[src/rtl/tdm_demux4.sv]
`default_nettype none
// ============================================================================
//  Module   : tdm_demux4
//  Purpose  : Receive end of a 4-channel TDM serial link. Tracks the slot
//             position from a frame-sync marker on slot 0 and rebuilds one
//             WIDTH-bit word per channel, MSB first, publishing all four
//             words together with a one-cycle out_valid pulse.
//  Revision : 1.0  initial release
// ============================================================================
module tdm_demux4 #(
  parameter int WIDTH = 8
) (
  input  logic             clk,
  input  logic             rst_n,
  input  logic             din,
  input  logic             din_valid,
  input  logic             frame_sync,
  output logic [WIDTH-1:0] ch0_data,
  output logic [WIDTH-1:0] ch1_data,
  output logic [WIDTH-1:0] ch2_data,
  output logic [WIDTH-1:0] ch3_data,
  output logic             out_valid,
  output logic             sync_err,
  output logic             locked
);

  localparam int               C_BCW      = $clog2(WIDTH);
  localparam logic [C_BCW-1:0] C_LAST_BIT = C_BCW'(WIDTH - 1);

  typedef enum logic [0:0] {
    HUNT = 1'b0,
    SYNC = 1'b1
  } state_t;

  state_t           state_q;
  logic [1:0]       slot_q;
  logic [C_BCW-1:0] bit_q;
  logic [WIDTH-1:0] sr_q  [4];
  logic [WIDTH-1:0] ch_q  [4];
  logic             out_valid_q;
  logic             sync_err_q;

  // Each channel's shift register with the current serial bit appended
  logic [WIDTH-1:0] w_shift [4];

  generate
    for (genvar k = 0; k < 4; k++) begin : g_shift
      assign w_shift[k] = {sr_q[k][WIDTH-2:0], din};
    end
  endgenerate

  // Slot tracking FSM, per-channel deserialisation and word publication
  always_ff @(posedge clk or negedge rst_n) begin
    if (!rst_n) begin
      state_q     <= HUNT;
      slot_q      <= 2'd0;
      bit_q       <= '0;
      out_valid_q <= 1'b0;
      sync_err_q  <= 1'b0;
      for (int k = 0; k < 4; k++) begin
        sr_q[k] <= '0;
        ch_q[k] <= '0;
      end
    end else begin
      // Pulses last exactly one cycle unless re-asserted below
      out_valid_q <= 1'b0;
      sync_err_q  <= 1'b0;
      if (din_valid) begin
        case (state_q)
          HUNT: begin
            // Shift registers are already clear here, so this loads bit 0
            if (frame_sync) begin
              sr_q[0] <= w_shift[0];
              slot_q  <= 2'd1;
              bit_q   <= '0;
              state_q <= SYNC;
            end
          end

          SYNC: begin
            if ((slot_q == 2'd0) && !frame_sync) begin
              // Missing sync: drop the partial word and fall back to hunting
              sync_err_q <= 1'b1;
              for (int k = 0; k < 4; k++) sr_q[k] <= '0;
              bit_q   <= '0;
              slot_q  <= 2'd0;
              state_q <= HUNT;
            end else if ((slot_q != 2'd0) && frame_sync) begin
              // Early sync: drop the partial word, this beat restarts a word
              sync_err_q <= 1'b1;
              for (int k = 1; k < 4; k++) sr_q[k] <= '0;
              sr_q[0] <= {{(WIDTH-1){1'b0}}, din};
              bit_q   <= '0;
              slot_q  <= 2'd1;
            end else begin
              sr_q[slot_q] <= w_shift[slot_q];
              slot_q       <= slot_q + 2'd1;
              if (slot_q == 2'd3) begin
                if (bit_q == C_LAST_BIT) begin
                  // Channels 0..2 already hold their final bit; ch3 takes din now
                  ch_q[0]     <= sr_q[0];
                  ch_q[1]     <= sr_q[1];
                  ch_q[2]     <= sr_q[2];
                  ch_q[3]     <= w_shift[3];
                  out_valid_q <= 1'b1;
                  bit_q       <= '0;
                end else begin
                  bit_q <= bit_q + C_BCW'(1);
                end
              end
            end
          end

          default: state_q <= HUNT;
        endcase
      end
    end
  end

  assign ch0_data  = ch_q[0];
  assign ch1_data  = ch_q[1];
  assign ch2_data  = ch_q[2];
  assign ch3_data  = ch_q[3];
  assign out_valid = out_valid_q;
  assign sync_err  = sync_err_q;
  assign locked    = (state_q == SYNC);

endmodule
`default_nettype wire

[config.mk]
export PLATFORM = ihp-sg13g2
export DESIGN_NAME = tdm_demux4
export DESIGN_NICKNAME = d
export VERILOG_FILES = /design/src/rtl/tdm_demux4.sv
export SDC_FILE = /design/constraint.sdc
export NUM_CORES = 1
export LEC_CHECK = 0
export BUFFER_PORTS_ARGS = -buffer_cell sg13g2_buf_2
export CORE_ASPECT_RATIO = 1.4
export CORE_MARGIN = 24
export CORE_UTILIZATION = 57
export CTS_CLUSTER_DIAMETER = 60
export DETAILED_ROUTE_END_ITERATION = 7
export PLACE_DENSITY = 0.81
export SYNTH_ARGS = -nofsm -noshare
export SYNTH_HDL_FRONTEND = slang
export SYNTH_SLANG_ARGS = --single-unit
export TNS_END_PERCENT = 10
[constraint.sdc]
create_clock -name clk -period 1.51 [get_ports clk]
set_input_delay 0.2265 -clock clk [delete_from_list [all_inputs] [get_ports clk]]
set_output_delay 0.2265 -clock clk [all_outputs]
set_load 0.03 [all_outputs]
[ihp-sg13g2_excerpts/config.mk]
# From ihp-sg13g2/config.mk (excerpt)
# A value set with ?= is a default, which the design's own settings replace.
export DONT_USE_CELLS += \
sg13g2_lgcp_1 \
sg13g2_sighold \
sg13g2_slgcp_1 \
sg13g2_dfrbp_2
export CORE_MARGIN ?= 17.5
export PLACE_DENSITY ?= 0.65
export MIN_ROUTING_LAYER    ?= Metal2
export MAX_ROUTING_LAYER    ?= Metal5
[ihp-sg13g2_excerpts/tech.lef]
# From ihp-sg13g2/lef/sg13g2_tech.lef (excerpt)
LAYER Metal1
  TYPE ROUTING ;
  DIRECTION HORIZONTAL ;
  PITCH 0.42 ;
  WIDTH 0.16 ;
END Metal1
LAYER Metal2
  TYPE ROUTING ;
  DIRECTION VERTICAL ;
  PITCH 0.48 ;
  WIDTH 0.20 ;
END Metal2
LAYER Metal3
  TYPE ROUTING ;
  DIRECTION HORIZONTAL ;
  PITCH 0.42 ;
  WIDTH 0.20 ;
END Metal3
LAYER Metal4
  TYPE ROUTING ;
  DIRECTION VERTICAL ;
  PITCH 0.48 ;
  WIDTH 0.20 ;
END Metal4
LAYER Metal5
  TYPE ROUTING ;
  DIRECTION HORIZONTAL ;
  PITCH 0.42 ;
  WIDTH 0.20 ;
END Metal5
# From ihp-sg13g2/lef/sg13g2_stdcell.lef (excerpt)
SITE CoreSite
  CLASS CORE ;
  SIZE 0.48 BY 3.78 ;
END CoreSite
[ihp-sg13g2_excerpts/setRC.tcl]
# From ihp-sg13g2/setRC.tcl (excerpt)
# Resistance in kohm and capacitance in pF, per um of wire. Final timing uses extracted values instead.
set_layer_rc -layer Metal2 -resistance 2.53519E-03 -capacitance 1.69121E-04
set_layer_rc -layer Metal3 -resistance 1.54329E-03 -capacitance 1.82832E-04
set_layer_rc -layer Metal4 -resistance 6.31424E-04 -capacitance 1.66454E-04
set_layer_rc -layer Metal5 -resistance 6.84051E-04 -capacitance 8.57431E-05
set_wire_rc -signal -resistance 2.07259E-03 -capacitance 1.73072E-04
set_wire_rc -clock -resistance 2.48603E-03 -capacitance 1.44812E-04
[ihp-sg13g2_excerpts/cells.lib]
/* Excerpt of the cell library that the flow read, with its values unchanged. Cells: for some kinds
   of gate, the type with the most instances after synthesis. Some cells of the worst setup path
   after synthesis are included. Some of that path's arcs have their delay table, with only the
   index points near the path's slews and loads. Where several tables fit an arc's edges, the
   slowest sets its delay; tables that set no delay on this path are left out. Further tables are
   examples, with their first few index points only. Everything else is left out. */
/* ihp-sg13g2/lib/sg13g2_stdcell_typ_1p20V_25C.lib */
library (sg13g2_stdcell_typ_1p20V_25C) {
  delay_model : table_lookup;
  capacitive_load_unit (1,pf);
  leakage_power_unit : "1pW";
  time_unit : "1ns";
  voltage_unit : "1V";
  nom_temperature : 25;
  nom_voltage : 1.2;
  operating_conditions (sg13g2_stdcell_typ_1p20V_25C) {
    process : 1;
    temperature : 25;
    voltage : 1.2;
  }
  power_lut_template (POWER_7x7ds1) {
    variable_1 : input_transition_time;
    variable_2 : total_output_net_capacitance;
  }
  lu_table_template (TIMING_DELAY_7x7ds1) {
    variable_1 : input_net_transition;
    variable_2 : total_output_net_capacitance;
  }
  power_lut_template (passive_POWER_7x1ds1) {
    variable_1 : input_transition_time;
  }
  cell (sg13g2_buf_4) {
    area : 14.5152;
    pin (X) {
      direction : "output";
      function : "A";
      max_capacitance : 1.2;
      timing () {
        related_pin : "A";
        timing_sense : positive_unate;
        timing_type : combinational;
        cell_rise (TIMING_DELAY_7x7ds1) {
          index_1 ("0.0966, 0.174");
          index_2 ("0.001, 0.0936");
          values ( \
            "0.112562, 0.189354", \
            "0.142069, 0.221334" \
          );
        }
      }
    }
    pin (A) {
      direction : "input";
      capacitance : 0.00370215;
    }
  }
  cell (sg13g2_buf_8) {
    area : 23.5872;
    pin (X) {
      direction : "output";
      function : "A";
      max_capacitance : 2.4;
      timing () {
        related_pin : "A";
        timing_sense : positive_unate;
        timing_type : combinational;
        cell_rise (TIMING_DELAY_7x7ds1) {
          index_1 ("0.174, 0.3294");
          index_2 ("0.001, 0.1872");
          values ( \
            "0.118276, 0.194256", \
            "0.153844, 0.234287" \
          );
        }
      }
    }
    pin (A) {
      direction : "input";
      capacitance : 0.00856578;
    }
  }
  cell (sg13g2_dfrbpq_1) {
    area : 48.9888;
    cell_leakage_power : 510.516;
    pin (Q) {
      direction : "output";
      function : "IQ";
      max_capacitance : 0.3;
      timing () {
        related_pin : "CLK";
        timing_sense : non_unate;
        timing_type : rising_edge;
        cell_rise (TIMING_DELAY_7x7ds1) {
          index_1 ("0.0186, 0.0966");
          index_2 ("0.0234, 0.039");
          values ( \
            "0.221556, 0.264872", \
            "0.259702, 0.303134" \
          );
        }
      }
    }
    pin (CLK) {
      direction : "input";
      capacitance : 0.00276968;
      internal_power () {
        rise_power (passive_POWER_7x1ds1) {
          index_1 ("0.0186, 0.0966, 0.174");
          values ( \
            "0.0110468, 0.0106605, 0.0106869" \
          );
        }
      }
    }
    pin (D) {
      direction : "input";
      capacitance : 0.00141962;
    }
    pin (RESET_B) {
      direction : "input";
      capacitance : 0.00508666;
    }
    ff (IQ,IQN) {
      clear : "RESET_B'";
      clocked_on : "CLK";
      next_state : "D";
    }
  }
  cell (sg13g2_mux2_1) {
    area : 18.144;
    cell_leakage_power : 246.339;
    pin (X) {
      direction : "output";
      function : "(!S*A0)+(S*A1)";
      max_capacitance : 0.3;
      timing () {
        related_pin : "S";
        timing_sense : negative_unate;
        timing_type : combinational;
        when : "(A0 * !A1)";
        cell_fall (TIMING_DELAY_7x7ds1) {
          index_1 ("0.0186, 0.0966, 0.174");
          index_2 ("0.001, 0.0234");
          values ( \
            "0.138607, 0.204684", \
            "0.171992, 0.237997", \
            "0.193266, 0.259153" \
          );
        }
      }
      internal_power () {
        related_pin : "S";
        rise_power (POWER_7x7ds1) {
          index_1 ("0.0186, 0.0966, 0.174");
          index_2 ("0.001, 0.0234");
          values ( \
            "0.00907677, 0.00945737", \
            "0.00898543, 0.00934673", \
            "0.00895423, 0.00924473" \
          );
        }
      }
    }
    pin (A0) {
      direction : "input";
      capacitance : 0.00278055;
    }
    pin (A1) {
      direction : "input";
      capacitance : 0.00288461;
    }
    pin (S) {
      direction : "input";
      capacitance : 0.00505031;
    }
  }
  cell (sg13g2_nand3_1) {
    area : 9.072;
    pin (Y) {
      direction : "output";
      function : "!(A*B*C)";
      max_capacitance : 0.3;
      timing () {
        related_pin : "A";
        timing_sense : negative_unate;
        timing_type : combinational;
        cell_fall (TIMING_DELAY_7x7ds1) {
          index_1 ("0.0186, 0.0966");
          index_2 ("0.001, 0.0234, 0.039");
          values ( \
            "0.0439296, 0.180243, 0.273306", \
            "0.0694206, 0.217081, 0.310674" \
          );
        }
      }
    }
    pin (A) {
      direction : "input";
      capacitance : 0.00287977;
    }
    pin (B) {
      direction : "input";
      capacitance : 0.00300949;
    }
    pin (C) {
      direction : "input";
      capacitance : 0.00297917;
    }
  }
  cell (sg13g2_nor3_2) {
    area : 16.3296;
    pin (Y) {
      direction : "output";
      function : "!(A+B+C)";
      max_capacitance : 0.6;
      timing () {
        related_pin : "C";
        timing_sense : negative_unate;
        timing_type : combinational;
        cell_rise (TIMING_DELAY_7x7ds1) {
          index_1 ("0.0186, 0.0966");
          index_2 ("0.001, 0.0468, 0.078");
          values ( \
            "0.0462979, 0.253526, 0.390759", \
            "0.0695274, 0.282839, 0.420789" \
          );
        }
      }
    }
    pin (A) {
      direction : "input";
      capacitance : 0.00575969;
    }
    pin (B) {
      direction : "input";
      capacitance : 0.0057518;
    }
    pin (C) {
      direction : "input";
      capacitance : 0.00557185;
    }
  }
  cell (sg13g2_o21ai_1) {
    area : 9.072;
    cell_leakage_power : 126.64;
    pin (Y) {
      direction : "output";
      function : "!((A1+A2)*B1)";
      max_capacitance : 0.3;
    }
    pin (A1) {
      direction : "input";
      capacitance : 0.00337155;
    }
    pin (A2) {
      direction : "input";
      capacitance : 0.0033406;
    }
    pin (B1) {
      direction : "input";
      capacitance : 0.00320963;
    }
  }
}
; ---- Use of the excerpt's cells after synthesis
[synth_cell_usage]
columns = cell, n, area_um2
row1 = dfrbpq_1, 71, 3478.2
row2 = mux2_1, 39, 707.6
row3 = o21ai_1, 26, 235.9
row4 = nand3_1, 10, 90.7
row5 = buf_8, 3, 70.8
row6 = nor3_2, 2, 32.7
row7 = buf_4, 1, 14.5
row8 = other types (23), 138, 1252.8
row9 = all cells, 290, 5883.2

; ---- Slew, load and delay along the worst setup path after synthesis
; Ideal clock, no wire load.
[synth_launch]
path_type = register -> register
launch_clk_at_ns = 0.0000
[synth_arcs]
columns = cell, arc, edge_in_out, input_slew_ns, load_cap_pF, cell_delay_ns
row1 = dfrbpq_1, CLK to Q, rise to rise, 0.0000, 0.0339, 0.2415
row2 = buf_4, A to X, rise to rise, 0.1450, 0.0256, 0.1518
row3 = nand3_1, A to Y, rise to fall, 0.0476, 0.0054, 0.0810
row4 = nor3_2, C to Y, fall to rise, 0.0737, 0.0414, 0.2494
row5 = buf_8, A to X, rise to rise, 0.2903, 0.0510, 0.1662
row6 = mux2_1, S to X, rise to fall, 0.0496, 0.0014, 0.1531
[synth_capture]
arrival_time_ns = 1.0430
t_required_ns = 1.3876
path_slack_ns = 0.3446

==> results by group <==
Clock network
  – H-Tree Depth: 4
  – TritonCTS clock tree: done
  – Hold buffer count at cts: 0
  – Clock-pin slew on the worst setup and hold paths: about 0.030 ns
  – CTS Buf Count: 17
  – Clock tree buffer depth: 2
  – CTS root buf: buf_4
  – Number of gates resized after CTS: 0
  – Post-CTS setup repair buffer count: 0
  – Clock latency on the worst-skew pair: 0.33 ns
  – Number of clock sinks: roughly 70

GRT
  – Largest net degree at the start of global routing: 17
  – Gr usage total: 6.129%
  – GRT overflow: 0
  – Vias in the first global route: ~2.4k
  – Initial antenna violation count: 0
  – Global-route wire length before repair: around 16 mm

Route
  – Routed len/inst: 25.18 um
  – DR WL Metal3: roughly 3.9 mm
  – Final ANT Viol Nets: 0
  – WL Metal2: between 5 and 6 mm
  – DR WL Metal4: between 150 and 200 um
  – Routed WL: between 9 and 10 mm
  – Vias per cell: around 6.2
  – DRT iter0 DRCs: between 100 and 150
  – Vias: around 2.3k
  – Drt pass-1 iters: 4
  – DRC viols: 0

Power and ir drop
  – Internal power: slightly below 4 mW
  – Sw Ratio: 20.47%
  – Power density over the cells: about 720 nW/um^2
  – Power share of the sequential group: 61.8%
  – Pwr Total: 4.897 mW
  – Leakage: about 250 nW
  – Net switching power figure: 1.002 mW
  – Combinational power share: a little under an eighth
  – Clock power share: between 20% and 30%
  – Max VDD drop: 5.527 mV

Run status
  – Failing checks: fanout limit
  – Status: finished, violations left

Cells and area
  – Fin util: roughly two thirds
  – Layout area overhead: 14.80%
  – Share of cells above drive strength 1: around 18%
  – # fillers: 470
  – Most frequent cells in the layout: dfrbpq_1, buf_2, mux2_1
  – Ant diodes: 0
  – Commonest non-fill, non-tap cell in the layout: dfrbpq_1
  – Register area: 3478 um^2
  – Multi-input combinational cell area: approximately 2100 um^2
  – Post-layout nets: 370
  – Post-route insts no fill: roughly 370

Floorplanning
  – Core Area: 10010 um^2
  – Taps Inserted: 0
  – Initial Utilization: ~59%
  – I/O Pins: 40
  – Die Height: between 150 and 200 um
  – Die width: 133.9 um
  – Std cell rows: 31
  – Die Footprint: between 20000 and 25000 um^2

Timing
  – Max-fanout violation count: 1
  – Final setup vio count: 0
  – RSZ-0062 raised after global routing: no
  – Final worst path period share: between 80% and 90%
  – Worst slew margin: 84.70%
  – Fmax: between 700 and 800 MHz
  – Min cycle time layout: between 1 and 1.5 ns
  – Setup TNS: 0 ns
  – Fin. Hold Viols: 0
  – Clk_skew: roughly 0.0027 ns
  – Final Max Slew Viols: 0
  – Slew @ Worst Pin: 0.3836 ns
  – WHS: ~0.13 ns

Yosys
  – Post-synthesis cell area: 5884 um^2
  – Synth Register Bits: 71
  – Synth top area share: about 60%
  – Primary FF master, synth: dfrbpq_1
  – Register area share after synthesis: 59.12%
  – Avg Synthesized Cell Area: 20.29 um^2
  – Post-Syn Nets: approximately 300
  – Dominant cell type by area after synthesis: dfrbpq_1
  – Yosys warnings: 1
  – Post-Syn Instances: 290
  – Post-synth cell types: 30
  – Synth area leaders: dfrbpq_1, mux2_1, a22oi_1

Setup path
  – CP required: 1.28 ns
  – Arrival time of the worst setup path: around 1.1 ns
  – Worst Path Max Fanout: 8
  – Worst setup EP type: primary output
  – Setup Crit Path Kind: flop to primary output
  – Critical path startpoint category: flop

Placed design
  – Global placement routability congestion: slightly below 0.5
  – Dpl hpwl: 7.062 mm
  – Port buffer count: 39
  – Post-placement cell count: 346

Worst hold path
  – Worst min-delay path category: input pin to flop

Job
  – Max-cap viol count: 0
## power groups by stage
stage | combinational, mW | clock [mW] | sequential, mW
floorplan | 0.417 | 0 | 3.00
global placement | 0.532 | 0 | 3.04
detailed placement | 0.555 | 0 | 3.05
CTS | 0.558 | 1.34 | 3.02
global route | 0.635 | 1.43 | 3.06
finish | 0.559 | 1.31 | 3.03
## stage by stage
step,cell area (um^2),setup WS [ns]
after floorplan,5884,0.3446
final,6755,0.2306
after detailed placement,6314,0.2384
after global placement,6314,0.2976
after CTS,6755,0.2064
after global routing,6755,0.1219
## synth_stat cells, types with 2 or more instances
cell type	instances
nor2_2	2
buf_1	13
mux2_1	39
a21oi_1	11
nand3_1	10
buf_8	3
a21o_1	5
nor3_2	2
buf_2	2
nand4_1	6
nor2_1	7
a22oi_1	25
or2_1	2
nand2_1	22
o21ai_1	26
dfrbpq_1	71
inv_1	13
nor2b_1	8
and3_1	4
nand2b_1	9
## flip-flops by register name (all words and copies together) (netlist names)
name	flops
out_valid	1
ch1_data	8
sr_q	31
sync_err	1
slot_q	2
locked	1
ch3_data	8
bit_q	3
ch2_data	8
ch0_data	8
## per-layer routing
metal   up-vias  part of all wire (%)  track usage (%)
Metal5        -                     0                0
Metal4        0                   2.0                0
Metal2     1023                    57            16.46
Metal1     1244                     -                -
Metal3       47                    41            8.879
## final timing paths
path                       startpoint     endpoint  slack (ns)  cells after the start
hold / removal              din_valid    slot_q[0]        0.13                      3
setup / recovery               locked       locked        0.23                      3
max in group asynchronous       rst_n  ch1_data[6]        0.92                      3
hold reg to reg              sr_q[15]     sr_q[15]        0.31                      2
setup reg to reg            slot_q[0]  ch2_data[7]        0.25                      5
min in group asynchronous       rst_n  ch3_data[2]        0.15                      1
## cells by family after synthesis
family                    share of synthesized area [%]
muxes                                             12.03
and+or+nand+nor                                   12.15
buffers and inverters                             4.564
DFF                                               59.12
AOI/OAI and AO/OA                                 11.64
xor gates and xnor gates                         0.4934
## worst max-delay path, cell delays in order, from the launching register on
cell,delay (ns)
dfrbpq_1,0.23
buf_1,0.18
buf_1,0.17
buf_2,0.15
## area by class of cell
cell class | instances | area share (%)
inverters | 13 | 1.048
clock buffers | 17 | 5.802
multi-input cells | 187 | 31.64
repair buffers | 75 | 9.294
clock inverters | 9 | 0.7252
flip-flops and latches | 71 | 51.49
Note: power is estimated with default switching activity, not from simulation.
